--- src/rtl/lfsr_rx_descrambler_if.sv ---
// Bus bundle for lfsr_rx_descrambler.
// Carries the register access port (write/read/addr/lfsrdin/rdata) and the
// scrambled-in / descrambled-out beat stream with lock status.
//   master : drives register strobes and scrambled beats, observes results
//   slave  : the descrambler itself
interface lfsr_rx_descrambler_if;
  logic        write;
  logic        read;
  logic [11:0] addr;
  logic [31:0] lfsrdin;
  logic [31:0] rdata;
  logic        din_valid;
  logic        din_sof;
  logic [13:0] din;
  logic        dout_valid;
  logic        dout_sof;
  logic [13:0] dout;
  logic        locked;
  logic        sync_err;

  modport master (
    output write, read, addr, lfsrdin, din_valid, din_sof, din,
    input  rdata, dout_valid, dout_sof, dout, locked, sync_err
  );

  modport slave (
    input  write, read, addr, lfsrdin, din_valid, din_sof, din,
    output rdata, dout_valid, dout_sof, dout, locked, sync_err
  );
endinterface

--- src/rtl/lfsr_rx_descrambler.sv ---
// lfsr_rx_descrambler
// Receive-side descrambler for the 86-bit primary scrambler LFSR. A local LFSR
// is seeded over the register bus, advanced 14 steps per consumed beat, and its
// keystream is XORed onto the incoming word. A frame-sync FSM compares the
// descrambled SOF beat of each frame against SYNC_WORD and reports lock.
// Ports:
//   clk  - clock
//   rst  - synchronous active-high reset
//   bus  - lfsr_rx_descrambler_if.slave: register port (write, read, addr,
//          lfsrdin, rdata) and beat stream (din_valid, din_sof, din ->
//          dout_valid, dout_sof, dout, locked, sync_err)
// Registers:
//   0x0e4 seed[31:0], 0x0e5 seed[63:32], 0x0e6 seed[85:64] (write loads LFSR,
//   enters HUNT), 0x0e7 status {28'b0, wr_drop, state[1:0], locked},
//   0x0e8 sync error counter (only with RX_ERR_CNT_EN defined, else reads 0).
// Build option: define RX_ERR_CNT_EN to include the 16-bit saturating
// sync_err counter.
//
// FSM states
//   state  | meaning
//   IDLE   | no seed loaded, beats dropped, LFSR held
//   HUNT   | descrambling, counting consecutive good SOF beats
//   LOCKED | frame sync acquired, counting consecutive bad SOF beats
module lfsr_rx_descrambler #(
  parameter int                        POLY_WIDTH   = 86,
  parameter int                        NUM_OF_STEPS = 14,
  parameter logic [NUM_OF_STEPS-1:0]   SYNC_WORD    = 14'h2A5C,
  parameter int                        LOCK_CNT     = 3,
  parameter int                        UNLOCK_CNT   = 4
) (
  input  logic                 clk,
  input  logic                 rst,
  lfsr_rx_descrambler_if.slave bus
);

  localparam logic [11:0] ADDR_SEED0  = 12'h0e4;
  localparam logic [11:0] ADDR_SEED1  = 12'h0e5;
  localparam logic [11:0] ADDR_SEED2  = 12'h0e6;
  localparam logic [11:0] ADDR_STATUS = 12'h0e7;
  localparam logic [11:0] ADDR_ERRCNT = 12'h0e8;

  localparam logic [2:0] LOCK_TC   = 3'(LOCK_CNT);
  localparam logic [2:0] UNLOCK_TC = 3'(UNLOCK_CNT);

  typedef enum logic [1:0] {
    IDLE   = 2'd0,
    HUNT   = 2'd1,
    LOCKED = 2'd2
  } state_t;

  state_t state, state_nxt;
  logic [2:0] good_cnt, good_cnt_nxt;
  logic [2:0] bad_cnt, bad_cnt_nxt;

  logic [POLY_WIDTH-1:0]   lfsr;
  logic [POLY_WIDTH-1:0]   ks_s;
  logic [POLY_WIDTH-1:0]   lfsr_next_beat;
  logic [NUM_OF_STEPS-1:0] ks;
  logic [NUM_OF_STEPS-1:0] descr;

  logic [31:0] seed_lo;
  logic [31:0] seed_mid;
  logic [21:0] seed_hi;
  logic        wr_drop;
  logic        locked;
  logic [31:0] rd_mux;

  logic consume, seed_hit, wr_blocked, load;
  logic sof_good, sof_bad;

  // One LFSR step: rotate left, feedback bit also XORed into the tap positions.
  function automatic logic [POLY_WIDTH-1:0] lfsr_step(input logic [POLY_WIDTH-1:0] s);
    logic [POLY_WIDTH-1:0] n;
    n     = {s[POLY_WIDTH-2:0], s[POLY_WIDTH-1]};
    n[32] = n[32] ^ s[POLY_WIDTH-1];
    n[47] = n[47] ^ s[POLY_WIDTH-1];
    n[56] = n[56] ^ s[POLY_WIDTH-1];
    n[65] = n[65] ^ s[POLY_WIDTH-1];
    n[78] = n[78] ^ s[POLY_WIDTH-1];
    return n;
  endfunction

  // Keystream bit j is the MSB before the j-th step of this beat.
  always_comb begin
    ks   = '0;
    ks_s = lfsr;
    for (int j = 0; j < NUM_OF_STEPS; j++) begin
      ks[j] = ks_s[POLY_WIDTH-1];
      ks_s  = lfsr_step(ks_s);
    end
    lfsr_next_beat = ks_s;
  end

  assign descr = bus.din ^ ks;

  assign consume    = bus.din_valid && (state != IDLE);
  assign seed_hit   = bus.write && (bus.addr inside {ADDR_SEED0, ADDR_SEED1, ADDR_SEED2});
  // A seed write colliding with a consumed beat would corrupt the running
  // keystream mid-frame, so the beat wins and the write is dropped.
  assign wr_blocked = seed_hit && consume;
  assign load       = bus.write && (bus.addr == ADDR_SEED2) && !consume;
  assign sof_good   = consume && bus.din_sof && (descr == SYNC_WORD);
  assign sof_bad    = consume && bus.din_sof && (descr != SYNC_WORD);

  always_ff @(posedge clk) begin
    if (rst) begin
      state    <= IDLE;
      good_cnt <= '0;
      bad_cnt  <= '0;
    end else begin
      state    <= state_nxt;
      good_cnt <= good_cnt_nxt;
      bad_cnt  <= bad_cnt_nxt;
    end
  end

  always_comb begin
    state_nxt    = state;
    good_cnt_nxt = good_cnt;
    bad_cnt_nxt  = bad_cnt;
    if (load) begin
      state_nxt    = HUNT;
      good_cnt_nxt = '0;
      bad_cnt_nxt  = '0;
    end else begin
      case (state)
        IDLE: ;
        HUNT: begin
          if (sof_good) begin
            if (good_cnt + 3'd1 == LOCK_TC) begin
              state_nxt    = LOCKED;
              good_cnt_nxt = '0;
            end else begin
              good_cnt_nxt = good_cnt + 3'd1;
            end
          end else if (sof_bad) begin
            good_cnt_nxt = '0;
          end
        end
        LOCKED: begin
          if (sof_bad) begin
            if (bad_cnt + 3'd1 == UNLOCK_TC) begin
              state_nxt   = HUNT;
              bad_cnt_nxt = '0;
            end else begin
              bad_cnt_nxt = bad_cnt + 3'd1;
            end
          end else if (sof_good) begin
            bad_cnt_nxt = '0;
          end
        end
        default: state_nxt = IDLE;
      endcase
    end
  end

  // locked follows the registered state so it lines up with dout_valid of
  // the SOF beat that caused the transition.
  assign locked = (state == LOCKED);

  always_ff @(posedge clk) begin
    if (rst) begin
      lfsr           <= '0;
      seed_lo        <= '0;
      seed_mid       <= '0;
      seed_hi        <= '0;
      wr_drop        <= 1'b0;
      bus.dout_valid <= 1'b0;
      bus.dout_sof   <= 1'b0;
      bus.dout       <= '0;
      bus.sync_err   <= 1'b0;
      bus.rdata      <= '0;
    end else begin
      if (consume) begin
        lfsr <= lfsr_next_beat;
      end else if (load) begin
        lfsr <= {bus.lfsrdin[21:0], seed_mid, seed_lo};
      end

      if (bus.write && !consume) begin
        case (bus.addr)
          ADDR_SEED0: seed_lo  <= bus.lfsrdin;
          ADDR_SEED1: seed_mid <= bus.lfsrdin;
          ADDR_SEED2: seed_hi  <= bus.lfsrdin[21:0];
          default: ;
        endcase
      end

      if (load) begin
        wr_drop <= 1'b0;
      end else if (wr_blocked) begin
        wr_drop <= 1'b1;
      end

      bus.dout_valid <= consume;
      bus.dout_sof   <= consume && bus.din_sof;
      bus.sync_err   <= sof_bad;
      if (consume) begin
        bus.dout <= descr;
      end

      if (bus.read) begin
        bus.rdata <= rd_mux;
      end
    end
  end

  assign bus.locked = locked;

`ifdef RX_ERR_CNT_EN
  logic [15:0] err_cnt;

  always_ff @(posedge clk) begin
    if (rst) begin
      err_cnt <= '0;
    end else if (bus.write && (bus.addr == ADDR_ERRCNT)) begin
      err_cnt <= '0;
    end else if (sof_bad && (err_cnt != 16'hFFFF)) begin
      err_cnt <= err_cnt + 16'd1;
    end
  end

  always_comb begin
    rd_mux = '0;
    case (bus.addr)
      ADDR_SEED0:  rd_mux = seed_lo;
      ADDR_SEED1:  rd_mux = seed_mid;
      ADDR_SEED2:  rd_mux = {10'b0, seed_hi};
      ADDR_STATUS: rd_mux = {28'b0, wr_drop, state, locked};
      ADDR_ERRCNT: rd_mux = {16'b0, err_cnt};
      default:     rd_mux = '0;
    endcase
  end
`else
  always_comb begin
    rd_mux = '0;
    case (bus.addr)
      ADDR_SEED0:  rd_mux = seed_lo;
      ADDR_SEED1:  rd_mux = seed_mid;
      ADDR_SEED2:  rd_mux = {10'b0, seed_hi};
      ADDR_STATUS: rd_mux = {28'b0, wr_drop, state, locked};
      ADDR_ERRCNT: rd_mux = '0;
      default:     rd_mux = '0;
    endcase
  end
`endif

endmodule

--- src/flat_wrapper.sv ---
// flat-port wrapper written by rule: the top's interface ports become plain ports
module lfsr_rx_descrambler_flat 
#(
  parameter int                        POLY_WIDTH   = 86,
  parameter int                        NUM_OF_STEPS = 14,
  parameter logic [NUM_OF_STEPS-1:0]   SYNC_WORD    = 14'h2A5C,
  parameter int                        LOCK_CNT     = 3,
  parameter int                        UNLOCK_CNT   = 4
)
  (clk, rst, bus_write, bus_read, bus_addr, bus_lfsrdin, bus_din_valid, bus_din_sof, bus_din, bus_rdata, bus_dout_valid, bus_dout_sof, bus_dout, bus_locked, bus_sync_err);
  lfsr_rx_descrambler_if bus_i ();
  input  logic clk;
  input  logic rst;
  input wire logic [$bits(bus_i.write)-1:0] bus_write;
  input wire logic [$bits(bus_i.read)-1:0] bus_read;
  input wire logic [$bits(bus_i.addr)-1:0] bus_addr;
  input wire logic [$bits(bus_i.lfsrdin)-1:0] bus_lfsrdin;
  input wire logic [$bits(bus_i.din_valid)-1:0] bus_din_valid;
  input wire logic [$bits(bus_i.din_sof)-1:0] bus_din_sof;
  input wire logic [$bits(bus_i.din)-1:0] bus_din;
  output wire logic [$bits(bus_i.rdata)-1:0] bus_rdata;
  output wire logic [$bits(bus_i.dout_valid)-1:0] bus_dout_valid;
  output wire logic [$bits(bus_i.dout_sof)-1:0] bus_dout_sof;
  output wire logic [$bits(bus_i.dout)-1:0] bus_dout;
  output wire logic [$bits(bus_i.locked)-1:0] bus_locked;
  output wire logic [$bits(bus_i.sync_err)-1:0] bus_sync_err;
  assign bus_i.write = bus_write;
  assign bus_i.read = bus_read;
  assign bus_i.addr = bus_addr;
  assign bus_i.lfsrdin = bus_lfsrdin;
  assign bus_i.din_valid = bus_din_valid;
  assign bus_i.din_sof = bus_din_sof;
  assign bus_i.din = bus_din;
  assign bus_rdata = bus_i.rdata;
  assign bus_dout_valid = bus_i.dout_valid;
  assign bus_dout_sof = bus_i.dout_sof;
  assign bus_dout = bus_i.dout;
  assign bus_locked = bus_i.locked;
  assign bus_sync_err = bus_i.sync_err;
  lfsr_rx_descrambler #(.POLY_WIDTH(POLY_WIDTH), .NUM_OF_STEPS(NUM_OF_STEPS), .SYNC_WORD(SYNC_WORD), .LOCK_CNT(LOCK_CNT), .UNLOCK_CNT(UNLOCK_CNT)) u_core (.clk(clk), .rst(rst), .bus(bus_i));
endmodule
--- config.mk ---
export PLATFORM = ihp-sg13g2
export DESIGN_NAME = lfsr_rx_descrambler_flat
export DESIGN_NICKNAME = d
export VERILOG_FILES = /design/src/rtl/lfsr_rx_descrambler_if.sv /design/src/rtl/lfsr_rx_descrambler.sv /design/src/flat_wrapper.sv
export SDC_FILE = /design/constraint.sdc
export NUM_CORES = 1
export LEC_CHECK = 0
export BUFFER_PORTS_ARGS = -buffer_cell sg13g2_buf_2
export CORE_ASPECT_RATIO = 0.7
export CORE_MARGIN = 24
export CORE_UTILIZATION = 50
export DETAILED_ROUTE_END_ITERATION = 8
export PLACE_DENSITY = 0.7
export SETUP_SLACK_MARGIN = 0.02
export SLEW_MARGIN = 20
export SYNTH_ARGS = -nofsm -noshare
export SYNTH_HDL_FRONTEND = slang
export SYNTH_SLANG_ARGS = --single-unit
--- constraint.sdc ---
create_clock -name clk -period 2.8 [get_ports clk]
set_clock_uncertainty 0.2 [all_clocks]
set_input_delay 0.84 -clock clk [delete_from_list [all_inputs] [get_ports clk]]
set_output_delay 0.84 -clock clk [all_outputs]
set_load 0.05 [all_outputs]
==> flow_summary.yaml, run 1 <==
status:
  status: "finished clean"
cts:
  insertion_delay_ns: 0.30
  numCtsBuffers: 38
  cts_tree: "done"
  htree_levels: 3
  post-cts-setup-buffers: 0
  ctsHoldBuffers: 0
  max-clock-path-buffers: 3
  clock-sinks: 230
  cts_resized: 0
  cts_root_buf: "buf_8"
  clk_pin_slew_ns: 0.02
layout:
  multi_input_area_um2: 8593
  final_core_util_pct: 63.09
  layout_common_cells: "nand2_1 (243), dfrbpq_1 (230), tiehi (230)"
  syn_to_final_growth_pct: 22.77
  seqCellArea_um2: 11270
  antenna-diode-count: 0
  stdcell_count: 1664
  drive_above_1_share_pct: 10.58
  mostFrequentLayoutCell: "nand2_1"
  final_nets: 1726
  fillers: 2109
logic_synthesis:
  ys.flop_type: "dfrbpq_1"
  ys_seq_area_share_pct: 54.18
  netlist_area_um2: 20800
  synth_area_leaders: "dfrbpq_1 (54%), nand2_1 (8.5%), a21oi_1 (8.2%), mux2_1 (5.2%), a22oi_1 (4.0%)"
  ys_seq_elements: 230
  synthesis.area_per_instance_um2: 16.95
  yosysTopAreaCellShare_pct: 54.18
  ys_warn_count: 1
  yosysTopAreaCell: "dfrbpq_1"
  synth_cells: 1227
  synth.distinct_cells: 31
sta:
  finalSetupViolations: 0
  clock.fmax_ghz: 0.4081
  drv_fanout: 0
  final_max_slew_viol_count: 0
  fin_setup_tns_ns: 0
  slew_headroom_pct: 83.53
  rsz0062_at_grt: "no"
  timing.final.crit_period_ns: 2.451
  tightest_slew_ns: 0.4130
  period_share_pct: 87.52
  finalHoldViolCount: 0
die:
  die_h_um: 218.6
  start_util_pct: 51.39
  core_um2: 40480
  ioPinCount: 114
  die_x_um: 291.8
  n_tap_cell: 0
  rows: 44
  dieArea_um2: 63790
place:
  portBuffers: 113
  dp_cells: 1622
  place_congestion: 0.5253
  hpwl_um: 40640
route:
  viasPerCell: 5.858
  first_pass_iters: 5
  wl_metal2_um: 24300
  first_iter_violations: 561
  wl_per_cell_um: 30.72
  drtAntennaViolNets: 0
  wl_metal3_um: 25280
  drc: 0
  dr_total_vias: 9747
  wl_um: 51120
  metal4_length_um: 1198
worst_setup_path:
  cp-start-kind: "primary input"
  crit_fanout: 8
  cp.arrival_ns: 2.42
  crit_path_end_kind: "flip-flop"
  crit_required_ns: 2.77
  critPathKind: "in -> reg"
global_route:
  grt_pass1_wl_um: 75680
  grt_max_degree: 9
  grt_pass1_vias: 10240
  antenna_found_initial: 0
  grt_usage_pct: 10.42
  overflow: 0
job:
  cap_violations: 0
power_and_ir_drop:
  leakage_nw: 1058
  vdd_drop_max_mv: 10.63
  power_density_nw_per_um2: 298.7
hold_path:
  hp-class: "reg -> reg"
## metal layers
metal / global-route usage [%] / up-vias / part of all wire [%]
Metal5: 0.2046 / - / 0.66
Metal4: 0.04044 / 18 / 2.3
Metal3: 18.86 / 220 / 49
Metal2: 22.88 / 4499 / 48
Metal1: - / 5010 / -
## cells by family (layout without fill, tap and decap cells)
kind of cell	after synthesis	in the layout	share of synthesized area, %
AND/OR/NAND/NOR	417	417	15.50
AO/OA/AOI/OAI	326	326	15.05
flip-flops	230	230	54.18
buffers and inverters	114	322	4.476
XOR/XNOR	79	79	5.514
multiplexers	60	60	5.235
other	1	230	0.03490
## layout make-up
class	instances	share of cell area, %
multi-input cells	882	33.65
clock buffers	41	6.516
inverters	6	0.1279
repair buffers	274	9.010
tie cells	230	6.537
flip-flops and latches	230	44.13
clock inverters	1	0.02842
## worst max-delay path, stage by stage
cell	delay, ns
buf_2	0.06
nor4_1	0.15
nand4_1	0.29
nor2_1	0.23
and4_1	0.43
buf_8	0.17
buf_1	0.09
nand2_1	0.07
a21oi_1	0.07
## through the flow
step	hold slack (ns)	instance area [µm²]	setup slack, ns	power [mW]
6_report	0.09469	25530	0.3494	7.628
5_1_grt	0.1075	25530	0.2737	7.775
4_1_cts	0.09503	25530	0.4248	7.628
3_5_place_dp	0.08810	23860	0.1145	4.753
3_3_place_gp	0.08267	23860	0.1526	4.750
2_1_floorplan	0.07246	22460	0.5925	4.653
## sequential cells by signal, indices dropped and copies added, names as in the netlist
| name | flops |
|---|---|
| u_core.lfsr | 86 |
| u_core.good_cnt | 3 |
| u_core.bus.sync_err | 1 |
| u_core.bus.dout | 14 |
| u_core.bus.rdata | 32 |
| u_core.state | 2 |
| u_core.seed_lo | 32 |
| u_core.wr_drop | 1 |
| u_core.bad_cnt | 3 |
| u_core.bus.dout_valid | 1 |
| u_core.bus.dout_sof | 1 |
| u_core.seed_hi | 22 |
| u_core.seed_mid | 32 |
## power by group
part	switching, mW	internal [mW]
clock	1.01	1.89
sequential	0.00750	4.47
combinational	0.171	0.0719
## final timing paths
check | from | to | slack, ns | depth (start not counted)
worst max-delay path | bus_addr[10] | u_core.seed_mid[19]$_SDFFE_PP0P_ | 0.35 | 9
worst min-delay path | u_core.seed_hi[12]$_SDFFE_PP0P_ | u_core.seed_hi[12]$_SDFFE_PP0P_ | 0.09 | 2
worst max register to register | u_core.lfsr[84]$_SDFFE_PP0P_ | u_core.state[1]$_SDFFE_PP0P_ | 0.82 | 6
worst min register to register | u_core.seed_hi[12]$_SDFFE_PP0P_ | u_core.seed_hi[12]$_SDFFE_PP0P_ | 0.09 | 2
## cell usage after synthesis (4+ instances only)
master,number
inv_1,6
a221oi_1,6
nand2_1,243
mux2_1,60
nand2b_1,15
nor2b_1,9
a21oi_1,189
nand4_1,4
dfrbpq_1,230
buf_1,87
nand3_1,14
xnor2_1,36
a22oi_1,77
nor3_1,15
and2_1,7
nor2_1,98
buf_2,16
o21ai_1,53
xor2_1,43
Note: power is estimated with default switching activity, not from simulation.
==> run 2: changes to the inputs <==
Settings changed: GPL_TIMING_DRIVEN from default to 0.
==> flow_summary.yaml, run 2 (synthesized netlist as in run 1, its figures left out) <==
status:
  status: "finished clean"
sta:
  timing.final.crit_period_ns: 2.697
  period_share_pct: 96.33
  rsz0062_at_grt: "yes"
  slew_headroom_pct: 76.59
  finalHoldViolCount: 0
  finalSetupViolations: 0
  final_max_slew_viol_count: 0
  drv_fanout: 0
  clock.fmax_ghz: 0.3708
  fin_ws_ns: 0.1028
  fin_setup_tns_ns: 0
  tightest_slew_ns: 0.5871
route:
  drtAntennaViolNets: 0
  first_iter_violations: 623
  dr_total_vias: 9978
  viasPerCell: 5.880
  wl_per_cell_um: 32.29
  wl_um: 54800
  first_pass_iters: 5
  drc: 0
cts:
  max-clock-path-buffers: 3
  cts_root_buf: "buf_8"
  numCtsBuffers: 38
  insertion_delay_ns: 0.30
  htree_levels: 3
  cts_tree: "done"
  ctsHoldBuffers: 0
  clock-sinks: 230
  clk_pin_slew_ns: 0.03
die:
  die_h_um: 218.6
  core_um2: 40480
  dieArea_um2: 63790
  start_util_pct: 51.39
  die_x_um: 291.8
  ioPinCount: 114
  rows: 44
  n_tap_cell: 0
global_route:
  grt_max_degree: 9
  antenna_found_initial: 0
  grt_usage_pct: 11.10
  grt_pass1_wl_um: 78970
  grt_pass1_vias: 10150
  overflow: 0
layout:
  stdcell_count: 1697
  mostFrequentLayoutCell: "nand2_1"
  final_area_um2: 25790
  antenna-diode-count: 0
  final_nets: 1759
  largest_reg_flops: 86
  layout_common_cells: "nand2_1 (243), dfrbpq_1 (230), tiehi (230)"
  syn_to_final_growth_pct: 23.99
  drive_above_1_share_pct: 10.61
  top_register: "u_core.lfsr"
place:
  hpwl_um: 44290
  portBuffers: 109
  pre_cts_ws_ns: -0.4800
  place_congestion: 0.5410
  dp_cells: 1653
  postPlaceCellArea_um2: 24090
power_and_ir_drop:
  vdd_drop_max_mv: 5.996
  power_density_nw_per_um2: 296.5
  power_mw: 7.647
  leakage_nw: 1049
worst_setup_path:
  cp-startpoint: "bus_addr[10]"
  cp.arrival_ns: 2.66
  r2r-end: "u_core.lfsr[51]$_SDFFE_PP0P_"
  crit_fanout: 8
  r2r_start: "u_core.state[1]$_SDFFE_PP0P_"
  r2r_cells: 11
  crit_required_ns: 2.76
  r2r_setup_slack_ns: 0.60
  cp-start-kind: "primary input"
  critPathKind: "in -> reg"
  crit_path_end_kind: "flip-flop"
  crit_end: "u_core.lfsr[51]$_SDFFE_PP0P_"
job:
  cap_violations: 0
hold_path:
  whs_path_depth: 2
  hp-class: "reg -> reg"
run 2: cell types whose count changed in the layout (fill, tap and decap cells not counted):
cell    previous run  this run
buf_2            124       129
buf_1            143       172
buf_16            32        33
buf_8             13        11
run 2: metal layers:
layer | track usage, % | vias up | wire [µm]
Metal1 | - | 5088 | -
Metal2 | 24.26 | 4615 | 25440
Metal3 | 20.12 | 267 | 27140
Metal4 | 0.3842 | 8 | 2197
Metal5 | 0 | - | 30
run 2: worst min-delay path by stage:
stage                                         start                               to  slack, ns
floorplan            u_core.bad_cnt[2]$_SDFFE_PP0P_   u_core.bad_cnt[2]$_SDFFE_PP0P_       0.07
global placement     u_core.seed_hi[5]$_SDFFE_PP0P_   u_core.seed_hi[5]$_SDFFE_PP0P_       0.08
detailed placement   u_core.seed_hi[1]$_SDFFE_PP0P_   u_core.seed_hi[1]$_SDFFE_PP0P_       0.09
CTS                  u_core.seed_hi[1]$_SDFFE_PP0P_   u_core.seed_hi[1]$_SDFFE_PP0P_       0.09
global route         u_core.seed_hi[1]$_SDFFE_PP0P_   u_core.seed_hi[1]$_SDFFE_PP0P_       0.11
finish              u_core.seed_hi[17]$_SDFFE_PP0P_  u_core.seed_hi[17]$_SDFFE_PP0P_       0.09
run 2: metrics by stage:
| step | hold slack [ns] | utilization, % |
|---|---|---|
| 3_3_place_gp | 0.08268 | 57.93 |
| 5_1_grt | 0.1065 | 63.71 |
| 6_report | 0.09288 | 63.71 |
| 4_1_cts | 0.09362 | 63.65 |
| 2_1_floorplan | 0.07246 | - |
| 3_5_place_dp | 0.08725 | 59.51 |
run 2: report_power, final:
part | total [mW] | internal, mW | switching (mW)
clock network | 2.90 | 1.89 | 1.01
logic | 0.265 | 0.0749 | 0.190
registers | 4.48 | 4.47 | 0.00689
run 2: repair_timing:
action,in CTS,in global routing
setup endpoints to repair,35,23
pin swaps,0,1
cloned,0,0
setup buffers,0,2
gates resized for setup,3,3
run 2: critical path, stage by stage:
cell     delay [ns]
buf_2          0.06
nor4_1         0.16
nand4_1        0.13
buf_2          0.14
nor3_2         0.17
buf_4          0.16
buf_2          0.15
buf_2          0.14
buf_2          0.17
buf_2          0.12
buf_2          0.14
a22oi_1        0.17
a21oi_1        0.10
run 2: cell type report:
class	count	area, µm²
flip-flops and latches	230	11270
inverters	6	32.66
tie cells	230	1669
repair buffers	199	1657
fillers	2063	14690
plain buffers	108	898.1
clock inverters	1	7.258
clock buffers	41	1664
multi-input cells	882	8593
==> run 3: changes to the inputs <==
--- a/config.mk
+++ b/config.mk
@@ -10,4 +10,5 @@
 export CORE_MARGIN = 24
 export CORE_UTILIZATION = 50
+export CTS_BUF_LIST = sg13g2_buf_8
 export DETAILED_ROUTE_END_ITERATION = 8
 export GPL_TIMING_DRIVEN = 0
==> constraint.sdc (replaced) <==
create_clock -name clk -period 2.8 [get_ports clk]
set_clock_uncertainty 0.2 [all_clocks]
set_input_delay 0.42 -clock clk [delete_from_list [all_inputs] [get_ports clk]]
set_output_delay 0.42 -clock clk [all_outputs]
set_load 0.05 [all_outputs]
==> flow_summary.yaml, run 3 (synthesized netlist as in run 1, its figures left out) <==
status:
  status: "finished clean"
die:
  start_util_pct: 51.39
  dieArea_um2: 63790
  die_x_um: 291.8
  rows: 44
  n_tap_cell: 0
  die_h_um: 218.6
  core_um2: 40480
  ioPinCount: 114
hold_path:
  holdPathEnd: "u_core.seed_hi[17]$_SDFFE_PP0P_"
  whs_path_depth: 2
  hp-class: "reg -> reg"
  min_from: "u_core.seed_hi[17]$_SDFFE_PP0P_"
worst_setup_path:
  crit_fanout: 8
  crit_path_end_kind: "flip-flop"
  critPathKind: "in -> reg"
  r2r-end: "u_core.lfsr[58]$_SDFFE_PP0P_"
  crit_required_ns: 2.74
  r2r_start: "u_core.state[1]$_SDFFE_PP0P_"
  r2r_cells: 11
  r2r_setup_slack_ns: 0.25
  cp.arrival_ns: 2.60
  cp-start-kind: "primary input"
layout:
  fillers: 2135
  drive_above_1_share_pct: 10.32
  final_nets: 1757
  syn_to_final_growth_pct: 20.50
  mostFrequentLayoutCell: "nand2_1"
  largest_reg_flops: 86
  antenna-diode-count: 0
  top_register: "u_core.lfsr"
  layout_common_cells: "nand2_1 (243), dfrbpq_1 (230), tiehi (230)"
power_and_ir_drop:
  leakage_nw: 1068
  vdd_drop_max_mv: 10.05
  power_mw: 6.672
  power_density_nw_per_um2: 266.2
job:
  cap_violations: 0
sta:
  finalSetupViolations: 0
  fin_ws_ns: 0.1386
  finalHoldViolCount: 0
  slew_headroom_pct: 75.13
  period_share_pct: 95.05
  clock.fmax_ghz: 0.3757
  drv_fanout: 0
  timing.final.crit_period_ns: 2.661
  tightest_slew_ns: 0.6236
  rsz0062_at_grt: "no"
  final_max_slew_viol_count: 0
cts:
  numCtsBuffers: 38
  clock-sinks: 230
  ctsHoldBuffers: 0
  clk_pin_slew_ns: 0.03
  htree_levels: 3
  insertion_delay_ns: 0.28
  cts_resized: 0
  post-cts-setup-buffers: 0
  max-clock-path-buffers: 3
  cts_tree: "done"
  cts_root_buf: "buf_8"
global_route:
  grt_pass1_wl_um: 78640
  overflow: 0
  busiest_layer: "Metal2"
  grt_max_degree: 9
  grt_pass1_vias: 10150
  antenna_found_initial: 0
  grt_usage_pct: 11.06
  use_metal4_pct: 0.3505
  grt_util_metal3_pct: 20.01
  grtUsagemetal2_pct: 24.06
place:
  hpwl_um: 44290
  place_congestion: 0.5410
  portBuffers: 109
  pre_cts_ws_ns: -0.06001
route:
  viasPerCell: 5.880
  drtAntennaViolNets: 0
  dr_total_vias: 9966
  drc: 0
  wl_per_cell_um: 32.18
  first_pass_iters: 4
  first_iter_violations: 613
  wl_um: 54550
==> run 3: worst max path at each step <==
stage,to,startpoint,slack (ns)
floorplan,u_core.lfsr[21]$_SDFFE_PP0P_,bus_addr[10],1.01
global route,u_core.lfsr[58]$_SDFFE_PP0P_,bus_addr[10],0.06
CTS,u_core.lfsr[58]$_SDFFE_PP0P_,bus_addr[10],0.22
global placement,u_core.lfsr[48]$_SDFFE_PP0P_,bus_addr[10],0.49
detailed placement,u_core.lfsr[58]$_SDFFE_PP0P_,bus_addr[10],-0.06
finish,u_core.lfsr[58]$_SDFFE_PP0P_,bus_addr[10],0.14
==> run 3: worst max-delay path: stages <==
cell,delay (ns)
buf_2,0.06
nor4_1,0.16
nand4_1,0.13
buf_2,0.14
nor3_2,0.20
buf_4,0.16
buf_1,0.20
buf_2,0.17
buf_1,0.25
buf_2,0.18
buf_1,0.25
a22oi_1,0.15
a21oi_1,0.11
==> run 3: metrics by stage <==
stage                     setup TNS (ns)  utilization (%)  std cells  cell area, µm²  hold slack [ns]
after global placement                 0            57.93       1565           23450          0.08268
final                                  0            61.92       1695           25060          0.09474
after CTS                              0            61.92       1695           25060          0.09601
after floorplan                        0                -       1456           22460          0.07246
after detailed placement         -0.3358            59.51       1653           24090          0.08725
after global routing                   0            61.92       1695           25060          0.08199
==> run 3: per-layer routing <==
| metal | share of wire [%] | wire [µm] |
|---|---|---|
| Metal5 | 0.52 | 285 |
| Metal2 | 47 | 25420 |
| Metal4 | 3.6 | 1961 |
| Metal3 | 49 | 26880 |
==> run 3: power by group <==
group	switching [mW]	internal, mW
registers	0.00685	4.46
clock network	0.853	1.08
logic	0.190	0.0749
==> run 3: cell type report <==
| cell class | instances | area, µm² | share of cell area [%] |
|---|---|---|---|
| clock inverter | 1 | 7.258 | 0.02896 |
| multi-input combinational | 882 | 8593 | 34.29 |
| inverter | 6 | 32.66 | 0.1303 |
| buffer | 108 | 898.1 | 3.584 |
| tie | 230 | 1669 | 6.660 |
| sequential | 230 | 11270 | 44.96 |
| timing repair buffer | 197 | 1628 | 6.494 |
| clock buffer | 41 | 967.1 | 3.859 |
